This design was run with a modified .lib file in place of the original IHP SG13G2 PDK's. Gate delays, capacitances and power were changed (see the excerpt below), so these are not the results of the original IHP SG13G2. The PDK's .lef, .gds and wire RC files are unchanged.

--- src/rtl/paged_mmu.sv ---
// rtl/paged_mmu.sv - TLB-backed virtual-to-physical translation with hardware page-table walk
module paged_mmu #(
    parameter int VA_W        = 16,
    parameter int PA_W        = 16,
    parameter int PAGE_BITS   = 8,
    parameter int TLB_ENTRIES = 8,
    parameter int PTE_W       = 16
) (
    input  logic                      clk,
    input  logic                      rst_n,
    input  logic                      mmu_enable,
    input  logic [PA_W-1:0]           pt_base,
    input  logic                      tlb_flush,
    input  logic                      inv_valid,
    input  logic [VA_W-PAGE_BITS-1:0] inv_vpn,
    input  logic                      req_valid,
    output logic                      req_ready,
    input  logic [VA_W-1:0]           req_vaddr,
    input  logic                      req_write,
    input  logic                      req_exec,
    input  logic                      req_user,
    output logic                      rsp_valid,
    output logic [PA_W-1:0]           rsp_paddr,
    output logic [1:0]                rsp_fault,
    output logic                      pt_req,
    output logic [PA_W-1:0]           pt_addr,
    input  logic [PTE_W-1:0]          pt_rdata,
    input  logic                      pt_ack,
    output logic [15:0]               hit_count,
    output logic [15:0]               miss_count
);
    localparam int VPN_W     = VA_W - PAGE_BITS;
    localparam int PPN_W     = PA_W - PAGE_BITS;
    localparam int IDX_W     = $clog2(TLB_ENTRIES);
    localparam int PTE_BYTES = PTE_W / 8;
    localparam logic [1:0] FAULT_NONE = 2'd0;
    localparam logic [1:0] FAULT_PAGE = 2'd1;
    localparam logic [1:0] FAULT_PROT = 2'd2;

    typedef enum logic [1:0] {IDLE, LOOKUP, WALK, RESP} state_t;
    state_t state, state_next;

    logic [VA_W-1:0]      vaddr;
    logic                 acc_write, acc_exec, acc_user;
    logic [VPN_W-1:0]     vpn;
    logic [PAGE_BITS-1:0] offset;

    logic [TLB_ENTRIES-1:0] tlb_v, tlb_u, tlb_w, tlb_x;
    logic [VPN_W-1:0]       tlb_vpn [TLB_ENTRIES];
    logic [PPN_W-1:0]       tlb_ppn [TLB_ENTRIES];
    logic [IDX_W-1:0]       rr_ptr;

    logic             hit, have_invalid, walk_cancel, cancel_now, insert;
    logic [IDX_W-1:0] hit_idx, victim;
    logic [1:0]       hit_fault, walk_fault;
    logic [PA_W-1:0]  walk_addr;
    logic             unused_pte_bits;

    function automatic logic [1:0] perm_fault(input logic v, u, w, x, user, write, exec);
        if (!v)
            return FAULT_PAGE;
        if ((user && !u) || (write && !w) || (exec && !x))
            return FAULT_PROT;
        return FAULT_NONE;
    endfunction

    assign vpn             = vaddr[VA_W-1:PAGE_BITS];
    assign offset          = vaddr[PAGE_BITS-1:0];
    assign req_ready       = (state == IDLE);
    assign rsp_valid       = (state == RESP);
    assign pt_req          = (state == WALK);
    assign walk_addr       = pt_base + PA_W'(vpn) * PA_W'(PTE_BYTES);
    assign unused_pte_bits = ^pt_rdata;

    always_comb begin
        hit     = 1'b0;
        hit_idx = '0;
        for (int i = 0; i < TLB_ENTRIES; i++) begin
            if (tlb_v[i] && tlb_vpn[i] == vpn) begin
                hit     = 1'b1;
                hit_idx = IDX_W'(i);
            end
        end
    end

    // Lowest-index free slot wins; the round-robin pointer is only the fallback.
    always_comb begin
        victim       = rr_ptr;
        have_invalid = 1'b0;
        for (int i = TLB_ENTRIES - 1; i >= 0; i--) begin
            if (!tlb_v[i]) begin
                victim       = IDX_W'(i);
                have_invalid = 1'b1;
            end
        end
    end

    assign hit_fault  = perm_fault(1'b1, tlb_u[hit_idx], tlb_w[hit_idx], tlb_x[hit_idx],
                                   acc_user, acc_write, acc_exec);
    assign walk_fault = perm_fault(pt_rdata[PTE_W-1], pt_rdata[PTE_W-2], pt_rdata[PTE_W-3],
                                   pt_rdata[PTE_W-4], acc_user, acc_write, acc_exec);
    assign cancel_now = tlb_flush || (inv_valid && inv_vpn == vpn);
    assign insert     = (state == WALK) && pt_ack && pt_rdata[PTE_W-1] && !walk_cancel && !cancel_now;

    always_comb begin
        state_next = state;
        case (state)
            IDLE:    if (req_valid) state_next = LOOKUP;
            LOOKUP:  state_next = (!mmu_enable || hit) ? RESP : WALK;
            WALK:    if (pt_ack) state_next = RESP;
            RESP:    state_next = IDLE;
            default: state_next = IDLE;
        endcase
    end

    always_ff @(posedge clk or negedge rst_n) begin
        if (!rst_n)
            state <= IDLE;
        else
            state <= state_next;
    end

    always_ff @(posedge clk or negedge rst_n) begin
        if (!rst_n) begin
            vaddr       <= '0;
            acc_write   <= 1'b0;
            acc_exec    <= 1'b0;
            acc_user    <= 1'b0;
            rsp_paddr   <= '0;
            rsp_fault   <= FAULT_NONE;
            pt_addr     <= '0;
            walk_cancel <= 1'b0;
            hit_count   <= '0;
            miss_count  <= '0;
        end else begin
            case (state)
                IDLE: if (req_valid) begin
                    vaddr     <= req_vaddr;
                    acc_write <= req_write;
                    acc_exec  <= req_exec;
                    acc_user  <= req_user;
                end
                LOOKUP: begin
                    if (!mmu_enable) begin
                        rsp_paddr <= PA_W'(vaddr);
                        rsp_fault <= FAULT_NONE;
                    end else if (hit) begin
                        rsp_fault <= hit_fault;
                        rsp_paddr <= (hit_fault == FAULT_NONE) ? {tlb_ppn[hit_idx], offset} : '0;
                        if (hit_count != 16'hFFFF)
                            hit_count <= hit_count + 16'd1;
                    end else begin
                        pt_addr     <= walk_addr;
                        walk_cancel <= 1'b0;
                        if (miss_count != 16'hFFFF)
                            miss_count <= miss_count + 16'd1;
                    end
                end
                WALK: begin
                    if (cancel_now)
                        walk_cancel <= 1'b1;
                    if (pt_ack) begin
                        rsp_fault <= walk_fault;
                        rsp_paddr <= (walk_fault == FAULT_NONE) ?
                                     {pt_rdata[PPN_W-1:0], offset} : '0;
                    end
                end
                default: ;
            endcase
        end
    end

    always_ff @(posedge clk or negedge rst_n) begin
        if (!rst_n) begin
            tlb_v  <= '0;
            rr_ptr <= '0;
        end else if (tlb_flush) begin
            tlb_v  <= '0;
            rr_ptr <= '0;
        end else begin
            if (inv_valid) begin
                for (int i = 0; i < TLB_ENTRIES; i++)
                    if (tlb_vpn[i] == inv_vpn)
                        tlb_v[i] <= 1'b0;
            end
            if (insert) begin
                tlb_v[victim] <= 1'b1;
                if (!have_invalid)
                    rr_ptr <= rr_ptr + 1'b1;
            end
        end
    end

    always_ff @(posedge clk) begin
        if (insert) begin
            tlb_vpn[victim] <= vpn;
            tlb_ppn[victim] <= pt_rdata[PPN_W-1:0];
            tlb_u[victim]   <= pt_rdata[PTE_W-2];
            tlb_w[victim]   <= pt_rdata[PTE_W-3];
            tlb_x[victim]   <= pt_rdata[PTE_W-4];
        end
    end
endmodule

--- config.mk ---
export PLATFORM = ihp-sg13g2
export DESIGN_NAME = paged_mmu
export DESIGN_NICKNAME = d
export VERILOG_FILES = /design/src/rtl/paged_mmu.sv
export SDC_FILE = /design/constraint.sdc
export NUM_CORES = 1
export LEC_CHECK = 0
export BUFFER_PORTS_ARGS = -buffer_cell sg13g2_buf_2
export CORE_MARGIN = 24
export CORE_UTILIZATION = 35
export CTS_BUF_LIST = sg13g2_buf_4
export DETAILED_ROUTE_END_ITERATION = 8
export GPL_TIMING_DRIVEN = 0
export LIB_FILES = /design/modified/sg13g2_stdcell_typ_1p20V_25C.lib
export RECOVER_POWER = 100
export SETUP_SLACK_MARGIN = 0.3
export SYNTH_ARGS = -nofsm -noshare
export SYNTH_HDL_FRONTEND = slang
export SYNTH_SLANG_ARGS = --single-unit
--- constraint.sdc ---
create_clock -name clk -period 6.2 [get_ports clk]
set_input_delay 1.55 -clock clk [delete_from_list [all_inputs] [get_ports clk]]
set_output_delay 1.55 -clock clk [all_outputs]
set_load 0.005 [all_outputs]
--- ihp-sg13g2_excerpts/config.mk ---
# Some lines of ihp-sg13g2/config.mk
# The design's config.mk overrides what is set with ?=.
export DONT_USE_CELLS += \
sg13g2_lgcp_1 \
sg13g2_sighold \
sg13g2_slgcp_1 \
sg13g2_dfrbp_2
export CORE_MARGIN ?= 17.5
export PLACE_DENSITY ?= 0.65
export MIN_ROUTING_LAYER    ?= Metal2
export MAX_ROUTING_LAYER    ?= Metal5
--- ihp-sg13g2_excerpts/tech.lef ---
# Some lines of ihp-sg13g2/lef/sg13g2_tech.lef
LAYER Metal1
  TYPE ROUTING ;
  DIRECTION HORIZONTAL ;
  PITCH 0.42 ;
  WIDTH 0.16 ;
END Metal1
LAYER Metal2
  TYPE ROUTING ;
  DIRECTION VERTICAL ;
  PITCH 0.48 ;
  WIDTH 0.20 ;
END Metal2
LAYER Metal3
  TYPE ROUTING ;
  DIRECTION HORIZONTAL ;
  PITCH 0.42 ;
  WIDTH 0.20 ;
END Metal3
LAYER Metal4
  TYPE ROUTING ;
  DIRECTION VERTICAL ;
  PITCH 0.48 ;
  WIDTH 0.20 ;
END Metal4
LAYER Metal5
  TYPE ROUTING ;
  DIRECTION HORIZONTAL ;
  PITCH 0.42 ;
  WIDTH 0.20 ;
END Metal5
# Some lines of ihp-sg13g2/lef/sg13g2_stdcell.lef
SITE CoreSite
  CLASS CORE ;
  SIZE 0.48 BY 3.78 ;
END CoreSite
--- ihp-sg13g2_excerpts/setRC.tcl ---
# Some lines of ihp-sg13g2/setRC.tcl
# kohm/um and pF/um, for estimates until the routed wires are extracted.
set_layer_rc -layer Metal2 -resistance 2.53519E-03 -capacitance 1.69121E-04
set_layer_rc -layer Metal3 -resistance 1.54329E-03 -capacitance 1.82832E-04
set_layer_rc -layer Metal4 -resistance 6.31424E-04 -capacitance 1.66454E-04
set_layer_rc -layer Metal5 -resistance 6.84051E-04 -capacitance 8.57431E-05
set_wire_rc -signal -resistance 2.07259E-03 -capacitance 1.73072E-04
set_wire_rc -clock -resistance 2.48603E-03 -capacitance 1.44812E-04
--- ihp-sg13g2_excerpts/modified/cells.lib ---
/* modified .lib: these are not the original PDK's values */
/* Excerpt of the modified library that the flow read. Cells: for some kinds of gate, the type with
   the most total area after synthesis of the first run. It also covers part of the worst setup path
   after layout of the first run. Delay tables are given for some arcs of that path, cut to the rows
   and columns near its slews and loads. Further tables are examples, with their first few index
   points only. Everything else is left out. */
/* /design/modified/sg13g2_stdcell_typ_1p20V_25C.lib (modified) */
library (sg13g2_stdcell_typ_1p20V_25C) {
  delay_model : table_lookup;
  capacitive_load_unit (1,pf);
  leakage_power_unit : "1pW";
  time_unit : "1ns";
  voltage_unit : "1V";
  input_threshold_pct_fall : 50;
  input_threshold_pct_rise : 50;
  nom_voltage : 1.2;
  output_threshold_pct_fall : 50;
  output_threshold_pct_rise : 50;
  slew_lower_threshold_pct_fall : 20;
  slew_lower_threshold_pct_rise : 20;
  slew_upper_threshold_pct_fall : 80;
  slew_upper_threshold_pct_rise : 80;
  power_lut_template (POWER_7x7ds1) {
    variable_1 : input_transition_time;
    variable_2 : total_output_net_capacitance;
  }
  lu_table_template (TIMING_DELAY_7x7ds1) {
    variable_1 : input_net_transition;
    variable_2 : total_output_net_capacitance;
  }
  power_lut_template (passive_POWER_7x1ds1) {
    variable_1 : input_transition_time;
  }
  cell (sg13g2_a21oi_1) {
    area : 9.072;
    cell_leakage_power : 140.807;
    pin (Y) {
      direction : "output";
      function : "!((A1*A2)+B1)";
      timing () {
        related_pin : "A1";
        timing_sense : negative_unate;
        timing_type : combinational;
        cell_rise (TIMING_DELAY_7x7ds1) {
          index_1 ("0.0186, 0.0966, 0.174");
          index_2 ("0.001, 0.0234, 0.039");
          values ( \
            "0.0455029, 0.173342, 0.260674", \
            "0.0704684, 0.204827, 0.29257", \
            "0.0841345, 0.231298, 0.320158" \
          );
        }
      }
    }
    pin (A1) {
      direction : "input";
      capacitance : 0.00310434;
    }
    pin (A2) {
      direction : "input";
      capacitance : 0.00314097;
    }
    pin (B1) {
      direction : "input";
      capacitance : 0.00296464;
    }
  }
  cell (sg13g2_and2_1) {
    area : 9.072;
    cell_leakage_power : 210.543;
    pin (X) {
      direction : "output";
      function : "(A*B)";
      timing () {
        related_pin : "B";
        timing_sense : positive_unate;
        timing_type : combinational;
        cell_rise (TIMING_DELAY_7x7ds1) {
          index_1 ("0.174, 0.3294, 0.6408");
          index_2 ("0.001, 0.0234, 0.039");
          values ( \
            "0.223605, 0.352516, 0.432055", \
            "0.27894, 0.412445, 0.491842", \
            "0.354709, 0.502295, 0.580842" \
          );
        }
      }
    }
    pin (A) {
      direction : "input";
      capacitance : 0.00266969;
    }
    pin (B) {
      direction : "input";
      capacitance : 0.00266293;
    }
  }
  cell (sg13g2_buf_1) {
    area : 7.2576;
    cell_leakage_power : 169.888;
    pin (X) {
      direction : "output";
      function : "A";
      timing () {
        related_pin : "A";
        timing_sense : positive_unate;
        timing_type : combinational;
        cell_rise (TIMING_DELAY_7x7ds1) {
          index_1 ("0.0186, 0.0966, 0.174, 0.3294");
          index_2 ("0.0234, 0.039, 0.0648, 0.108");
          values ( \
            "0.132612, 0.182725, 0.265442, 0.403614", \
            "0.171612, 0.221806, 0.304393, 0.442778", \
            "0.196396, 0.246494, 0.329221, 0.46742", \
            "0.23311, 0.283114, 0.365467, 0.503503" \
          );
        }
      }
    }
    pin (A) {
      direction : "input";
      capacitance : 0.00298767;
    }
  }
  cell (sg13g2_dfrbpq_1) {
    area : 48.9888;
    cell_leakage_power : 975.086;
    pin (Q) {
      direction : "output";
      function : "IQ";
      timing () {
        related_pin : "CLK";
        timing_sense : non_unate;
        timing_type : rising_edge;
        cell_rise (TIMING_DELAY_7x7ds1) {
          index_1 ("0.0186, 0.0966");
          index_2 ("0.001, 0.0234");
          values ( \
            "0.206332, 0.292454", \
            "0.255926, 0.342807" \
          );
        }
      }
    }
    pin (CLK) {
      direction : "input";
      capacitance : 0.00310204;
      internal_power () {
        rise_power (passive_POWER_7x1ds1) {
          index_1 ("0.0186, 0.0966");
          values ( \
            "0.0122619, 0.0118332" \
          );
        }
      }
    }
    pin (D) {
      direction : "input";
      capacitance : 0.00158997;
    }
    pin (RESET_B) {
      direction : "input";
      capacitance : 0.00569706;
    }
    ff (IQ,IQN) {
      clear : "RESET_B'";
      clocked_on : "CLK";
      next_state : "D";
    }
  }
  cell (sg13g2_inv_1) {
    area : 5.4432;
    cell_leakage_power : 69.9336;
    pin (Y) {
      direction : "output";
      function : "!(A)";
      timing () {
        related_pin : "A";
        timing_sense : negative_unate;
        timing_type : combinational;
        cell_rise (TIMING_DELAY_7x7ds1) {
          index_1 ("0.0186, 0.0966");
          index_2 ("0.001, 0.0234, 0.039");
          values ( \
            "0.027968, 0.11546, 0.174266", \
            "0.0541734, 0.173235, 0.234385" \
          );
        }
      }
    }
    pin (A) {
      direction : "input";
      capacitance : 0.00335492;
    }
  }
  cell (sg13g2_mux2_1) {
    area : 18.144;
    cell_leakage_power : 288.217;
    pin (X) {
      direction : "output";
      function : "(!S*A0)+(S*A1)";
      timing () {
        related_pin : "A0";
        timing_sense : positive_unate;
        timing_type : combinational;
        cell_rise (TIMING_DELAY_7x7ds1) {
          index_1 ("0.0186, 0.0966, 0.174");
          index_2 ("0.001, 0.0234");
          values ( \
            "0.0824283, 0.156109", \
            "0.119481, 0.193509", \
            "0.144695, 0.219655" \
          );
        }
      }
      internal_power () {
        related_pin : "S";
        rise_power (POWER_7x7ds1) {
          index_1 ("0.0186, 0.0966, 0.174");
          index_2 ("0.001, 0.0234, 0.039");
          values ( \
            "0.0163382, 0.0170233, 0.0170728", \
            "0.0161738, 0.0168241, 0.0169292", \
            "0.0161176, 0.0166405, 0.0167514" \
          );
        }
      }
    }
    pin (A0) {
      direction : "input";
      capacitance : 0.00342008;
    }
    pin (A1) {
      direction : "input";
      capacitance : 0.00354807;
    }
    pin (S) {
      direction : "input";
      capacitance : 0.00621188;
    }
  }
  cell (sg13g2_nand2_1) {
    area : 7.2576;
    cell_leakage_power : 92.62;
    pin (Y) {
      direction : "output";
      function : "!(A*B)";
    }
    pin (A) {
      direction : "input";
      capacitance : 0.00354969;
    }
    pin (B) {
      direction : "input";
      capacitance : 0.00366309;
    }
  }
  cell (sg13g2_nand4_1) {
    area : 10.8864;
    pin (Y) {
      direction : "output";
      function : "!(A*B*C*D)";
      timing () {
        related_pin : "B";
        timing_sense : negative_unate;
        timing_type : combinational;
        cell_fall (TIMING_DELAY_7x7ds1) {
          index_1 ("0.0966, 0.174, 0.3294, 0.6408");
          index_2 ("0.001, 0.0234");
          values ( \
            "0.169933, 0.492144", \
            "0.202188, 0.545291", \
            "0.248794, 0.641949", \
            "0.314389, 0.802359" \
          );
        }
      }
    }
    pin (A) {
      direction : "input";
      capacitance : 0.00353137;
    }
    pin (B) {
      direction : "input";
      capacitance : 0.00370272;
    }
    pin (C) {
      direction : "input";
      capacitance : 0.00372576;
    }
    pin (D) {
      direction : "input";
      capacitance : 0.00368919;
    }
  }
  cell (sg13g2_nor2_1) {
    area : 7.2576;
    cell_leakage_power : 106.142;
    pin (Y) {
      direction : "output";
      function : "!(A+B)";
      timing () {
        related_pin : "B";
        timing_sense : negative_unate;
        timing_type : combinational;
        cell_rise (TIMING_DELAY_7x7ds1) {
          index_1 ("0.3294, 0.6408");
          index_2 ("0.0648, 0.108");
          values ( \
            "0.812875, 1.1817", \
            "1.01, 1.39852" \
          );
        }
      }
    }
    pin (A) {
      direction : "input";
      capacitance : 0.00437858;
    }
    pin (B) {
      direction : "input";
      capacitance : 0.00420345;
    }
  }
  cell (sg13g2_o21ai_1) {
    area : 9.072;
    cell_leakage_power : 120.308;
    pin (Y) {
      direction : "output";
      function : "!((A1+A2)*B1)";
      timing () {
        related_pin : "A1";
        timing_sense : negative_unate;
        timing_type : combinational;
        cell_rise (TIMING_DELAY_7x7ds1) {
          index_1 ("0.0186, 0.0966");
          index_2 ("0.001, 0.0234, 0.039");
          values ( \
            "0.0888992, 0.297424, 0.440209", \
            "0.126813, 0.340523, 0.483684" \
          );
        }
      }
    }
    pin (A1) {
      direction : "input";
      capacitance : 0.00468645;
    }
    pin (A2) {
      direction : "input";
      capacitance : 0.00464343;
    }
    pin (B1) {
      direction : "input";
      capacitance : 0.00446139;
    }
  }
  cell (sg13g2_or3_1) {
    area : 12.7008;
    cell_leakage_power : 251.161;
    pin (X) {
      direction : "output";
      function : "(A+B+C)";
      timing () {
        related_pin : "A";
        timing_sense : positive_unate;
        timing_type : combinational;
        cell_rise (TIMING_DELAY_7x7ds1) {
          index_1 ("0.0186, 0.0966, 0.174");
          index_2 ("0.001, 0.0234, 0.039");
          values ( \
            "0.112328, 0.230023, 0.306078", \
            "0.183469, 0.30185, 0.377836", \
            "0.231836, 0.352117, 0.428037" \
          );
        }
      }
    }
    pin (A) {
      direction : "input";
      capacitance : 0.00334656;
    }
    pin (B) {
      direction : "input";
      capacitance : 0.00326064;
    }
    pin (C) {
      direction : "input";
      capacitance : 0.00309997;
    }
  }
  cell (sg13g2_tiehi) {
    area : 7.2576;
    cell_leakage_power : 67.3567;
    pin (L_HI) {
      direction : "output";
      function : "1";
    }
  }
  cell (sg13g2_xnor2_1) {
    area : 14.5152;
    cell_leakage_power : 243.459;
    pin (Y) {
      direction : "output";
      function : "!(A^B)";
      timing () {
        related_pin : "A";
        timing_sense : non_unate;
        timing_type : combinational;
        cell_fall (TIMING_DELAY_7x7ds1) {
          index_1 ("0.3294, 0.6408");
          index_2 ("0.001, 0.0234");
          values ( \
            "0.123102, 0.267825", \
            "0.157193, 0.351455" \
          );
        }
      }
      internal_power () {
        related_pin : "B";
        rise_power (POWER_7x7ds1) {
          index_1 ("0.0186, 0.0966, 0.174");
          index_2 ("0.001, 0.0234, 0.039");
          values ( \
            "0.0101024, 0.0100604, 0.00983124", \
            "0.00967419, 0.0098744, 0.00982575", \
            "0.00968127, 0.00989211, 0.00982227" \
          );
        }
      }
    }
    pin (A) {
      direction : "input";
      capacitance : 0.00775807;
    }
    pin (B) {
      direction : "input";
      capacitance : 0.00702187;
    }
  }
}
Results with the modified .lib:
Use of the excerpt's cells after synthesis of the first run
{ "synth_cell_usage": {"columns": ["cell_type", "n", "total_area_um2"], "rows": [
  ["dfrbpq_1", 251, 12296.2],
  ["mux2_1", 199, 3610.7],
  ["xnor2_1", 102, 1480.6],
  ["buf_1", 77, 558.8],
  ["nand2_1", 77, 558.8],
  ["a21oi_1", 54, 489.9],
  ["o21ai_1", 53, 480.8],
  ["nor2_1", 54, 391.9],
  ["nand4_1", 21, 228.6],
  ["inv_1", 35, 190.5],
  ["and2_1", 18, 163.3],
  ["or3_1", 3, 38.1],
  ["tiehi", 1, 7.3],
  ["types not in the excerpt (19)", 253, 3035.0],
  ["all cells", 1198, 23530.5]
]} }

Cell delays on the worst setup path of the routed design of the first run
Extracted parasitics: loads include the wires, and delays are computed at the effective capacitance, not at the whole load.
{ "layout_launch": {"kind": "reg-to-reg", "launch_clk_at_ns": 0.4770} }
{ "layout_path_arcs": {"columns": ["cell_type", "arc", "edge_in_out", "wire_delay_in_ns", "input_slew_ns", "load_pF", "cell_delay_ns"], "rows": [
  ["dfrbpq_1", "CLK to Q", "rise to rise", 0.0000, 0.0559, 0.0037, 0.2406],
  ["buf_1", "A to X", "rise to rise", 0.0000, 0.0356, 0.0506, 0.2274],
  ["buf_1", "A to X", "rise to rise", 0.0009, 0.2422, 0.0486, 0.2923],
  ["buf_1", "A to X", "rise to rise", 0.0002, 0.2336, 0.0912, 0.4264],
  ["xnor2_1", "A to Y", "rise to fall", 0.0008, 0.4297, 0.0042, 0.1572],
  ["nand2_1", "B to Y", "fall to rise", 0.0000, 0.0893, 0.0099, 0.1423],
  ["nor3_1", "A to Y", "rise to fall", 0.0001, 0.1133, 0.0245, 0.2012],
  ["nor4_2", "D to Y", "fall to rise", 0.0007, 0.1484, 0.0169, 0.2920],
  ["buf_1", "A to X", "rise to rise", 0.0003, 0.3020, 0.0428, 0.2887],
  ["nand4_1", "B to Y", "rise to fall", 0.0006, 0.2074, 0.0157, 0.4439],
  ["nor2_1", "B to Y", "fall to rise", 0.0001, 0.4083, 0.0656, 0.8672],
  ["nor2b_1", "B_N to Y", "rise to rise", 0.0035, 0.8450, 0.0355, 0.6306],
  ["and2_1", "B to X", "rise to rise", 0.0005, 0.4475, 0.0039, 0.3257],
  ["buf_1", "A to X", "rise to rise", 0.0000, 0.0738, 0.0267, 0.1706],
  ["nand4_1", "D to Y", "rise to fall", 0.0003, 0.1321, 0.0081, 0.3067],
  ["xnor2_1", "B to Y", "fall to fall", 0.0000, 0.2516, 0.0019, 0.1449]
]} }
{ "layout_capture": {"arrival_time_ns": 5.6426, "t_required_ns": 6.5394, "setup_slack_ns": 0.8968} }

Results with the modified .lib:
==> impl_results.md, run 1 <==
- Outcome: completed
- Longest Clk Path Bufs: 3
- DRC Markers: 0
- Initial Util: between 30% and 40%
- Worst r2r path cells: 15
- Initial antenna violation count: 0
- PortBufs: ~110
- Pre-CTS WS: around 0.54 ns
- Final wirelength: 55,300 um
- Power, Total: ~5.1 mW
- Metal2 Use GR: between 10% and 20%
- Switch Pwr: 1.23 mW
- Worst r2r src: vaddr[10]$_DFFE_PN0P_
- Worst EP required: approximately 6.5 ns
- RSZ-0062 raised after global routing: false
- Number of cell rows: 67
- Crit path capture type: flip-flop
- Main combinational cell family by area after synthesis: multiplexers
- CTS buffer count: 46
- Routability cong.: about 0.56
- Combinational fraction of design power: between 20% and 30%
- VDD IR max: between 0.002 and 0.003 V
- Clk pwr share: 16.7%
- Vias: around 10,000
- Initial DRC count: 600
- Final Util: ~41%
- CP Max Fanout: 8
- Area growth from synthesis to layout: 14.5%
- Int Power: 3.83 mW
- Clock skew: 0.0303 ns
- Num tapcells: 0
- Post_cts resized: 0
- Core area: ~0.066 sq mm
- XOR/XNOR share of the synthesized area: between 10% and 20%
- Metal4 Use GR: 0.444%
- Worst setup SP type: flip-flop
- Nets: between 1,500 and 2,000
- Max-fanout violation count: 0
- GRT Util Overall: between 7 and 8%
- Lkg Pwr: about 3100 nW
- Rel. slew slack: between 60% and 70%
- Post-CTS Setup Bufs: 0
- Height of the die: 307 um
- Vias in the first global route: 10,200
- Post-synthesis mux area share: between 15 and 20%
- Sequential fraction of the synthesis area: a little over half
- Number of max-cap violations: 0
- Hold buffers post-CTS: 0
- Die Area: about 0.094 sq mm
- H-tree levels: 3
- Placed instance count: 1,544
- Slew Viols, Final: 0
- Final hold violations: 0
- Top FF cell, synth: dfrbpq_1
- Worst Hold End: hit_count[5]$_DFFE_PN0P_
- Grt ovf: 0
- Top Ports: between 100 and 150
- Simple-gate area share of the yosys netlist: between 10% and 20%
- Fin crit share: a little under nine tenths
- Die Width: about 310 um
- Period minus WS final: 5.30 ns
- GR peak layer: Metal2
- Clk Latency, worst-skew pair: ~0.50 ns
- Clock-pin slew on the worst setup and hold paths: ~0.060 ns
- Compound-cell area share of the yosys netlist: 6.05%
- Final setup violation count: 0
- Slew at the pin with the worst max-slew slack: around 0.9 ns
- Pwr/cell area: 188 mW/mm^2
- CP Class: reg -> reg
- WL/cell: ~34 um
- Sequential Power Share: a little under three fifths
- First-pass DRT Iterations: 5
- Switching share of total power: between 20% and 30%
- Netlist cell types: 32
- Flops & latches, synth: roughly 250
- Share of cells above drive strength 1: under 10%
- Hold Crit Start: hit_count[5]$_DFFE_PN0P_
- PnR worst setup slack: roughly 0.9 ns
- Post-Syn Instances: ~1,200
- Worst min-delay path class: reg -> reg
- Finished Layout Cells: around 1,600
- Yosys warning total: 1
- CP arrival: approximately 5.6 ns
- Post-DP HPWL: roughly 43,000 um
- GR Util Metal3: around an eighth
- Pin count of the biggest net entering global routing: 9
- Sum of negative setup slack: 0 ns
- RR Endpoint: miss_count[9]$_DFFE_PN0P_
- Vias per inst: slightly above 6
- Hold Path Depth: 1
- Root Buffer: buf_4
- TritonCTS clock tree: done
- Fillers: roughly 4,000
- # diodes: 0
- Avg Inst Size Synth: just under 20 sq um
- Synth Cell Area: approximately 0.024 sq mm
- CTS Sinks: ~250
- First-pass GRT wire length: around 81,000 um
- Reg2reg setup slack: roughly 0.9 ns
- Final ANT Viol Nets: 0
- Max Freq: 189 MHz
[critical path, stage by stage (launching register included)]
cell,delay [ns]
dfrbpq_1,0.24
buf_1,0.23
buf_1,0.29
buf_1,0.43
xnor2_1,0.16
nand2_1,0.14
nor3_1,0.20
nor4_2,0.29
buf_1,0.29
nand4_1,0.44
nor2_1,0.87
nor2b_1,0.63
and2_1,0.33
buf_1,0.17
nand4_1,0.31
xnor2_1,0.14
[power by group through the flow]
stage                     sequential, mW  combinational [mW]  clock (mW)
after floorplan                     2.92               0.891           0
after global placement              2.95                1.27           0
after detailed placement            2.95                1.35           0
after CTS                           2.91                1.35       0.847
after global routing                2.92                1.43       0.910
final                               2.90                1.32       0.844
[stage by stage]
stage | cell area, sq um | hold slack [ns]
after floorplan | 24600 | 0.362
after global placement | 25600 | 0.373
after detailed placement | 26200 | 0.372
after CTS | 27100 | 0.398
after global routing | 26900 | 0.407
final | 26900 | 0.391
[cell type report]
type | count | area [sq um] | area share, %
clock buffer | 49 | 711 | 2.64
tie | 152 | 1100 | 4.09
timing repair buffer | 195 | 1500 | 5.57
sequential | 251 | 12300 | 45.6
buffer | 89 | 664 | 2.46
clock inverter | 19 | 116 | 0.431
inverter | 35 | 191 | 0.707
multi-input combinational | 822 | 10400 | 38.5
[layout by cell type, fill, tap and decap left out]
| master | Yosys | layout |
|---|---|---|
| nand2_1 | 77 | 77 |
| nand2b_1 | 14 | 14 |
| nor4_1 | 19 | 19 |
| or2_1 | 4 | 4 |
| a21oi_1 | 54 | 54 |
| buf_2 | 12 | 57 |
| nor2b_1 | 5 | 6 |
| a22oi_1 | 13 | 13 |
| buf_1 | 77 | 227 |
| nand3_1 | 45 | 45 |
| nand3b_1 | 1 | 1 |
| mux2_1 | 199 | 199 |
| a21o_1 | 4 | 4 |
| and3_1 | 3 | 3 |
| buf_4 | 0 | 49 |
| tiehi | 1 | 152 |
| xnor2_1 | 102 | 102 |
| and4_1 | 10 | 10 |
| nor3_1 | 13 | 13 |
| and3_2 | 1 | 1 |
| dfrbpq_1 | 251 | 251 |
| nand4_1 | 21 | 21 |
| inv_1 | 35 | 47 |
| xor2_1 | 87 | 87 |
| or3_1 | 3 | 3 |
| nor2_1 | 54 | 55 |
| nor4_2 | 1 | 1 |
| and2_1 | 18 | 18 |
| o21ai_1 | 53 | 53 |
| or4_1 | 1 | 1 |
| inv_2 | 0 | 7 |
| a221oi_1 | 18 | 18 |
[synth_stat cells (all sizes together) (3+ instances only)]
cell type / number / area (sq um)
nand3: 45 / 408
buf: 89 / 668
nor2b: 6 / 58.1
a21o: 4 / 50.8
nor3: 13 / 118
a21oi: 54 / 490
and4: 10 / 145
inv: 35 / 191
a22oi: 13 / 141
nor2: 55 / 403
nand4: 21 / 229
nand2: 77 / 559
a221oi: 18 / 261
nand2b: 14 / 127
o21ai: 53 / 481
nor4: 20 / 229
xnor2: 102 / 1480
xor2: 87 / 1260
and2: 18 / 163
or3: 3 / 38.1
mux2: 199 / 3610
or2: 4 / 36.3
dfrbpq: 251 / 12300
and3: 4 / 50.8
[how the worst max path moves through the flow]
stage / start / cells past startpoint / to / slack (ns)
after floorplan: inv_vpn[3] / 13 / tlb_vpn[1][7]$_DFFE_PP_ / 1.87
after global placement: inv_vpn[3] / 13 / tlb_ppn[3][5]$_DFFE_PP_ / 0.83
after detailed placement: inv_vpn[1] / 15 / tlb_ppn[3][4]$_DFFE_PP_ / 0.54
after CTS: inv_vpn[1] / 15 / tlb_ppn[3][5]$_DFFE_PP_ / 1.05
after global routing: vaddr[10]$_DFFE_PN0P_ / 14 / miss_count[4]$_DFFE_PN0P_ / 0.47
final: vaddr[10]$_DFFE_PN0P_ / 15 / miss_count[9]$_DFFE_PN0P_ / 0.90
[flip-flops by register name, summed over array words and instances, names as in the netlist]
name         count
tlb_ppn         64
tlb_vpn         64
hit_count       16
miss_count      16
pt_addr         16
rsp_paddr       16
vaddr           16
tlb_u            8
tlb_v            8
tlb_w            8
tlb_x            8
rr_ptr           3
rsp_fault        2
state            2
acc_exec         1
acc_user         1
acc_write        1
walk_cancel      1
[logic make-up (layout without fill, tap and decap cells)]
| logic type | Yosys count | count (layout) |
|---|---|---|
| compound gates | 142 | 142 |
| xor+xnor | 189 | 189 |
| buf+inv | 124 | 387 |
| flops | 251 | 251 |
| mux | 199 | 199 |
| other cells | 1 | 152 |
| simple gates | 292 | 292 |
[routing by layer]
layer	vias to the layer above	routed length, um
Metal1	4995	-
Metal2	4679	28400
Metal3	322	24500
Metal4	2	2410
Metal5	-	4
Power figures use the tool's default switching activity.
==> inputs of run 2 (changes only) <==
==> constraint.sdc (replaced) <==
create_clock -name clk -period 6.2 [get_ports clk]
set_input_delay 0.62 -clock clk [delete_from_list [all_inputs] [get_ports clk]]
set_output_delay 0.62 -clock clk [all_outputs]
set_load 0.005 [all_outputs]
Results with the modified .lib:
==> run 2 against run 1 <==
Global-route usage unchanged. Clock power about the same. First-iteration DRC count grew 8.5%. Register-to-register slack got worse by 0.03 ns. Wire length about the same. Cell count did not move. Critical path type unchanged. Largest cell class unchanged.
==> impl_results.md, run 2 (synthesis gave the netlist of run 1 again) <==
- Metal4 Use GR: less than 1%
- First-pass DRT Iterations: 4
- Clock skew: around 0.033 ns
- Largest registers: tlb_ppn x64, tlb_vpn x64
- Sum of negative setup slack: 0 ns
- CP Class: reg -> reg
- Longest Clk Path Bufs: 3
- CP arrival: ~5.7 ns
- Pin count of the biggest net entering global routing: 9
- Clock-pin slew on the worst setup and hold paths: 0.06 ns
- Outcome: completed
- Grt ovf: 0
- Area growth from synthesis to layout: 14.5%
- TritonCTS clock tree: done
- Core area: 0.0656 sq mm
- CTS buffer count: 46
- Period minus WS final: roughly 5.3 ns
- Worst setup SP type: flip-flop
- PnR worst setup slack: just under 0.9 ns
- CP Max Fanout: 8
- DRC Markers: 0
- CTS Sinks: 251
- GR peak layer: Metal2
- Final hold violations: 0
- Post_cts resized: 0
- Hold Crit Start: tlb_flush
- Worst EP required: 6.54 ns
- Slew Viols, Final: 0
- Initial antenna violation count: 0
- Max-fanout violation count: 0
- PortBufs: roughly 110
- Die Area: 0.0944 sq mm
- Worst r2r src: vaddr[9]$_DFFE_PN0P_
- Finished Layout Cells: around 1,600
- VDD IR max: roughly 0.003 V
- # diodes: 0
- Number of cell rows: 67
- Lkg Pwr: between 3000 and 4000 nW
- Final setup violation count: 0
- Fin crit share: about 86%
- Initial Util: 35.8%
- Final wirelength: 55,300 um
- RSZ-0062 raised after global routing: false
- Vias in the first global route: just over 10,000
- WL/cell: 34.3 um
- GR Util Metal3: 12.0%
- Number of max-cap violations: 0
- Num tapcells: 0
- Routability cong.: ~0.56
- Share of cells above drive strength 1: between 6 and 7%
- Hold buffers post-CTS: 0
- Commonest cells after routing, fill and taps aside: dfrbpq_1 (251), buf_1 (231), mux2_1 (199)
- Height of the die: ~310 um
- First-pass GRT wire length: ~81,000 um
- Post-DP HPWL: between 40,000 and 50,000 um
- Slew at the pin with the worst max-slew slack: between 0.8 and 0.9 ns
- Pre-CTS WS: between 1 and 1.5 ns
- Root Buffer: buf_4
- Pwr/cell area: between 150 and 200 mW/mm^2
- CP startpoint: vaddr[9]$_DFFE_PN0P_
- Post-CTS Setup Bufs: 0
- Clk Latency, worst-skew pair: ~0.50 ns
- Commonest non-fill, non-tap cell in the layout: dfrbpq_1
- Final ANT Viol Nets: 0
- GRT Util Overall: 7.60%
- Crit path capture type: flip-flop
- Nets: approximately 1,700
- Worst min-delay path class: in -> reg
- Metal2 Use GR: 18.6%
- Final Util: about 41%
- Max Freq: about 190 MHz
- Vias per inst: ~6.2
- Initial DRC count: 651
- Rel. slew slack: about two thirds
- Vias: between 9,000 and 10,000
- Top Ports: 135
- H-tree levels: 3
- Placed instance count: 1,544
- Die Width: between 300 and 400 um
-- run 2: cell count changes in the layout (fill, tap and decap cells not counted) --
| cell | previous run | this run |
|---|---|---|
| buf_1 | 227 | 231 |
| buf_2 | 57 | 53 |
-- run 2: area by class of cell --
| type | instances | area [sq um] |
|---|---|---|
| Clock inverter | 19 | 116 |
| Clock buffer | 49 | 711 |
| Tie cell | 152 | 1100 |
| Buffer | 89 | 657 |
| Sequential cell | 251 | 12300 |
| Fill cell | 4025 | 38700 |
| Inverter | 35 | 191 |
| Timing Repair Buffer | 195 | 1500 |
| Multi-Input combinational cell | 822 | 10400 |
-- run 2: worst paths after layout --
path                       slack, ns  cells past startpoint                        end
setup / recovery                0.87                     15  miss_count[9]$_DFFE_PN0P_
hold / removal                  0.32                      2      rr_ptr[0]$_DFFE_PN0P_
setup reg to reg                0.87                     15  miss_count[9]$_DFFE_PN0P_
hold reg to reg                 0.39                      1   hit_count[5]$_DFFE_PN0P_
max in group asynchronous       4.50                      5       vaddr[5]$_DFFE_PN0P_
min in group asynchronous       0.78                      2         tlb_v[6]$_DFF_PN0_
-- run 2: critical path: stages (launching register included) --
cell	delay, ns
dfrbpq_1	0.24
buf_2	0.17
buf_1	0.29
buf_1	0.40
xnor2_1	0.18
and4_1	0.26
buf_2	0.17
nor4_2	0.31
buf_1	0.28
nand4_1	0.44
nor2_1	0.87
nor2b_1	0.63
and2_1	0.33
buf_1	0.17
nand4_1	0.31
xnor2_1	0.14
-- run 2: through the flow --
stage | power (mW) | cell area (sq um) | hold WS [ns]
2_1_floorplan | 3.81 | 24600 | 0.362
3_3_place_gp | 4.22 | 25600 | 0.373
3_5_place_dp | 4.30 | 26200 | 0.372
4_1_cts | 5.11 | 27100 | 0.305
5_1_grt | 5.25 | 26900 | 0.276
6_report | 5.06 | 26900 | 0.322
-- run 2: where the power goes --
group / internal, mW / switching, mW / total, mW
Clock: 0.412 / 0.430 / 0.844
Combinational: 0.620 / 0.691 / 1.31
Sequential: 2.79 / 0.112 / 2.90
-- run 2: per-layer routing --
| layer | routed length, um | part of all wire, % | vias to the layer above |
|---|---|---|---|
| Metal1 | - | - | 4997 |
| Metal4 | 2440 | 4.4 | 6 |
| Metal3 | 24500 | 44 | 303 |
| Metal2 | 28300 | 51 | 4668 |
| Metal5 | 22 | 0.040 | - |
==> inputs of run 3 (changes only) <==
--- a/config.mk
+++ b/config.mk
@@ -5,7 +5,7 @@
 export SDC_FILE = /design/constraint.sdc
 export NUM_CORES = 1
 export LEC_CHECK = 0
-export BUFFER_PORTS_ARGS = -buffer_cell sg13g2_buf_2
+export BUFFER_PORTS_ARGS = -buffer_cell sg13g2_buf_4
 export CORE_MARGIN = 24
 export CORE_UTILIZATION = 35
 export CTS_BUF_LIST = sg13g2_buf_4
@@ -13,7 +13,7 @@
 export GPL_TIMING_DRIVEN = 0
 export LIB_FILES = /design/modified/sg13g2_stdcell_typ_1p20V_25C.lib
 export RECOVER_POWER = 100
-export SETUP_SLACK_MARGIN = 0.3
+export SETUP_SLACK_MARGIN = 0.15
 export SYNTH_ARGS = -nofsm -noshare
 export SYNTH_HDL_FRONTEND = slang
 export SYNTH_SLANG_ARGS = --single-unit
Results with the modified .lib:
==> run 3 against run 2 <==
Clock power rose by 2%. Sequential share of layout area down 1.2 points. Highest routed layer unchanged. Largest cell class unchanged. Global-route usage increased by 0.21 points. Die area did not move. Power is 2.1% higher. Design area up 2.7%. Critical endpoint unchanged. Critical path depth stayed put. Cell count is 0.19% higher. Clock-buffer cell count stayed put. Register-to-register slack worse by 0.12 ns. Sequential power about the same. Combinational power up 7%.
==> impl_results.md, run 3 (synthesis gave the netlist of run 1 again) <==
- Grt ovf: 0
- GRT Util Overall: 7.81%
- Final hold violations: 0
- Final ANT Viol Nets: 0
- Max Freq: about 180 MHz
- Fin crit share: between 80% and 90%
- Power, Total: 5.16 mW
- Post_cts resized: 0
- Clk pwr share: approximately 17%
- H-tree levels: 3
- Max-fanout violation count: 0
- Int Power: 3.90 mW
- Slew Viols, Final: 0
- Outcome: completed
- Rel. slew slack: 65.6%
- Sequential Power Share: between 50% and 60%
- First-pass GRT wire length: approximately 82,000 um
- RSZ-0062 raised after global routing: false
- Initial Util: between 30% and 40%
- Vias per inst: 6.22
- Sum of negative setup slack: 0 ns
- Hold buffers post-CTS: 0
- Core area: roughly 0.066 sq mm
- Routability cong.: roughly 0.55
- Longest Clk Path Bufs: 3
- Post-CTS Setup Bufs: 0
- Share of cells above drive strength 1: ~6.5%
- First-pass DRT Iterations: 5
- CP Max Fanout: 8
- Clock-pin slew on the worst setup and hold paths: ~0.06 ns
- Clock skew: between 0.04 and 0.05 ns
- Fillers: roughly 3,900
- Post-DP HPWL: roughly 45,000 um
- Number of cell rows: 67
- CTS Sinks: about 250
- Worst min-delay path class: in -> reg
- Nets: between 1,500 and 2,000
- Initial antenna violation count: 0
- Vias in the first global route: 10,200
- WL/cell: ~35 um
- Combinational fraction of design power: between 20 and 30%
- Period minus WS final: between 5 and 6 ns
- Crit path capture type: flip-flop
- Clk Latency, worst-skew pair: about 0.51 ns
- Final wirelength: between 50,000 and 60,000 um
- Reg2reg setup slack: between 0.7 and 0.8 ns
- Length of routed Metal4 wiring: 2280 um
- Area growth from synthesis to layout: 17.6%
- Pwr/cell area: ~190 mW/mm^2
- Vias: 10,000
- Largest registers: tlb_ppn x64, tlb_vpn x64
- Commonest non-fill, non-tap cell in the layout: dfrbpq_1
- Root Buffer: buf_4
- PortBufs: between 100 and 150
- Initial DRC count: around 730
- DRC Markers: 0
- Pre-CTS WS: between 1 and 1.5 ns
- Metal2 WL: a little under 30,000 um
- Worst EP required: about 6.5 ns
- Slew at the pin with the worst max-slew slack: around 0.86 ns
- Number of max-cap violations: 0
- CP arrival: 5.79 ns
- Height of the die: between 300 and 400 um
- TritonCTS clock tree: done
- Worst setup SP type: flip-flop
- Die Area: approximately 0.094 sq mm
- VDD IR max: just over 0.007 V
- CTS buffer count: 47
- Num tapcells: 0
- PnR worst setup slack: roughly 0.75 ns
- CP Class: reg -> reg
- Metal3 WL: 25,400 um
- Lkg Pwr: between 3000 and 4000 nW
- Commonest cells after routing, fill and taps aside: dfrbpq_1 (251), mux2_1 (199), buf_1 (167)
- Switch Pwr: between 1 and 1.5 mW
- Pin count of the biggest net entering global routing: 9
- Top Ports: 135
- Switching share of total power: around 24%
- # diodes: 0
- Die Width: ~310 um
- Final setup violation count: 0
[run 3: cell types whose count changed in the layout (fill, tap and decap cells not counted), sizes merged]
| cell | delta |
|---|---|
| dlygate4sd2 | +68 |
| buf | -69 |
| inv | +4 |
[run 3: final timing paths]
kind                                          startpoint                   endpoint  cells past startpoint
worst max-delay path                vaddr[9]$_DFFE_PN0P_  miss_count[9]$_DFFE_PN0P_                     15
worst min-delay path                           tlb_flush      rr_ptr[0]$_DFFE_PN0P_                      2
worst max register to register      vaddr[9]$_DFFE_PN0P_  miss_count[9]$_DFFE_PN0P_                     15
worst min register to register  hit_count[8]$_DFFE_PN0P_   hit_count[8]$_DFFE_PN0P_                      1
max in group asynchronous                          rst_n       vaddr[8]$_DFFE_PN0P_                      4
min in group asynchronous                          rst_n         tlb_v[6]$_DFF_PN0_                      2
[run 3: through the flow]
step	hold WS [ns]	util (%)	instances	instance area (sq um)
after floorplan	0.362	-	1349	24600
after global routing	0.265	42.1	1615	27700
final	0.316	42.1	1615	27700
after detailed placement	0.380	40.9	1543	26800
after CTS	0.302	42.2	1615	27700
after global placement	0.381	40.0	1461	26300
[run 3: power groups by stage]
stage / Combinational, mW / Sequential (mW) / Clock [mW]
after floorplan: 0.891 / 2.92 / 0
after global placement: 1.35 / 2.96 / 0
after CTS: 1.44 / 2.92 / 0.862
after detailed placement: 1.43 / 2.96 / 0
after global routing: 1.50 / 2.92 / 0.930
final: 1.40 / 2.90 / 0.862
[run 3: layout make-up]
type	count	area [sq um]	share of cell area (%)
Sequential cell	251	12300	44.5
Multi-Input combinational cell	822	10400	37.5
Timing Repair Buffer	194	2210	7.98
Tie cell	152	1100	3.99
Clock buffer	49	711	2.57
Buffer	89	657	2.37
Inverter	35	191	0.689
Clock inverter	23	136	0.492
[run 3: critical path: stages (launching register included)]
cell	delay (ns)
dfrbpq_1	0.26
buf_2	0.17
buf_1	0.26
buf_1	0.40
xnor2_1	0.20
and4_1	0.27
buf_2	0.18
nor4_2	0.31
buf_1	0.30
nand4_1	0.44
nor2_1	0.83
nor2b_1	0.65
and2_1	0.35
buf_1	0.18
nand4_1	0.33
xnor2_1	0.16
[run 3: layer usage]
layer,global-route usage [%],part of all wire (%)
Metal2,19.2,52
Metal3,12.5,44
Metal4,0.186,4.0
Metal5,0,0.0070
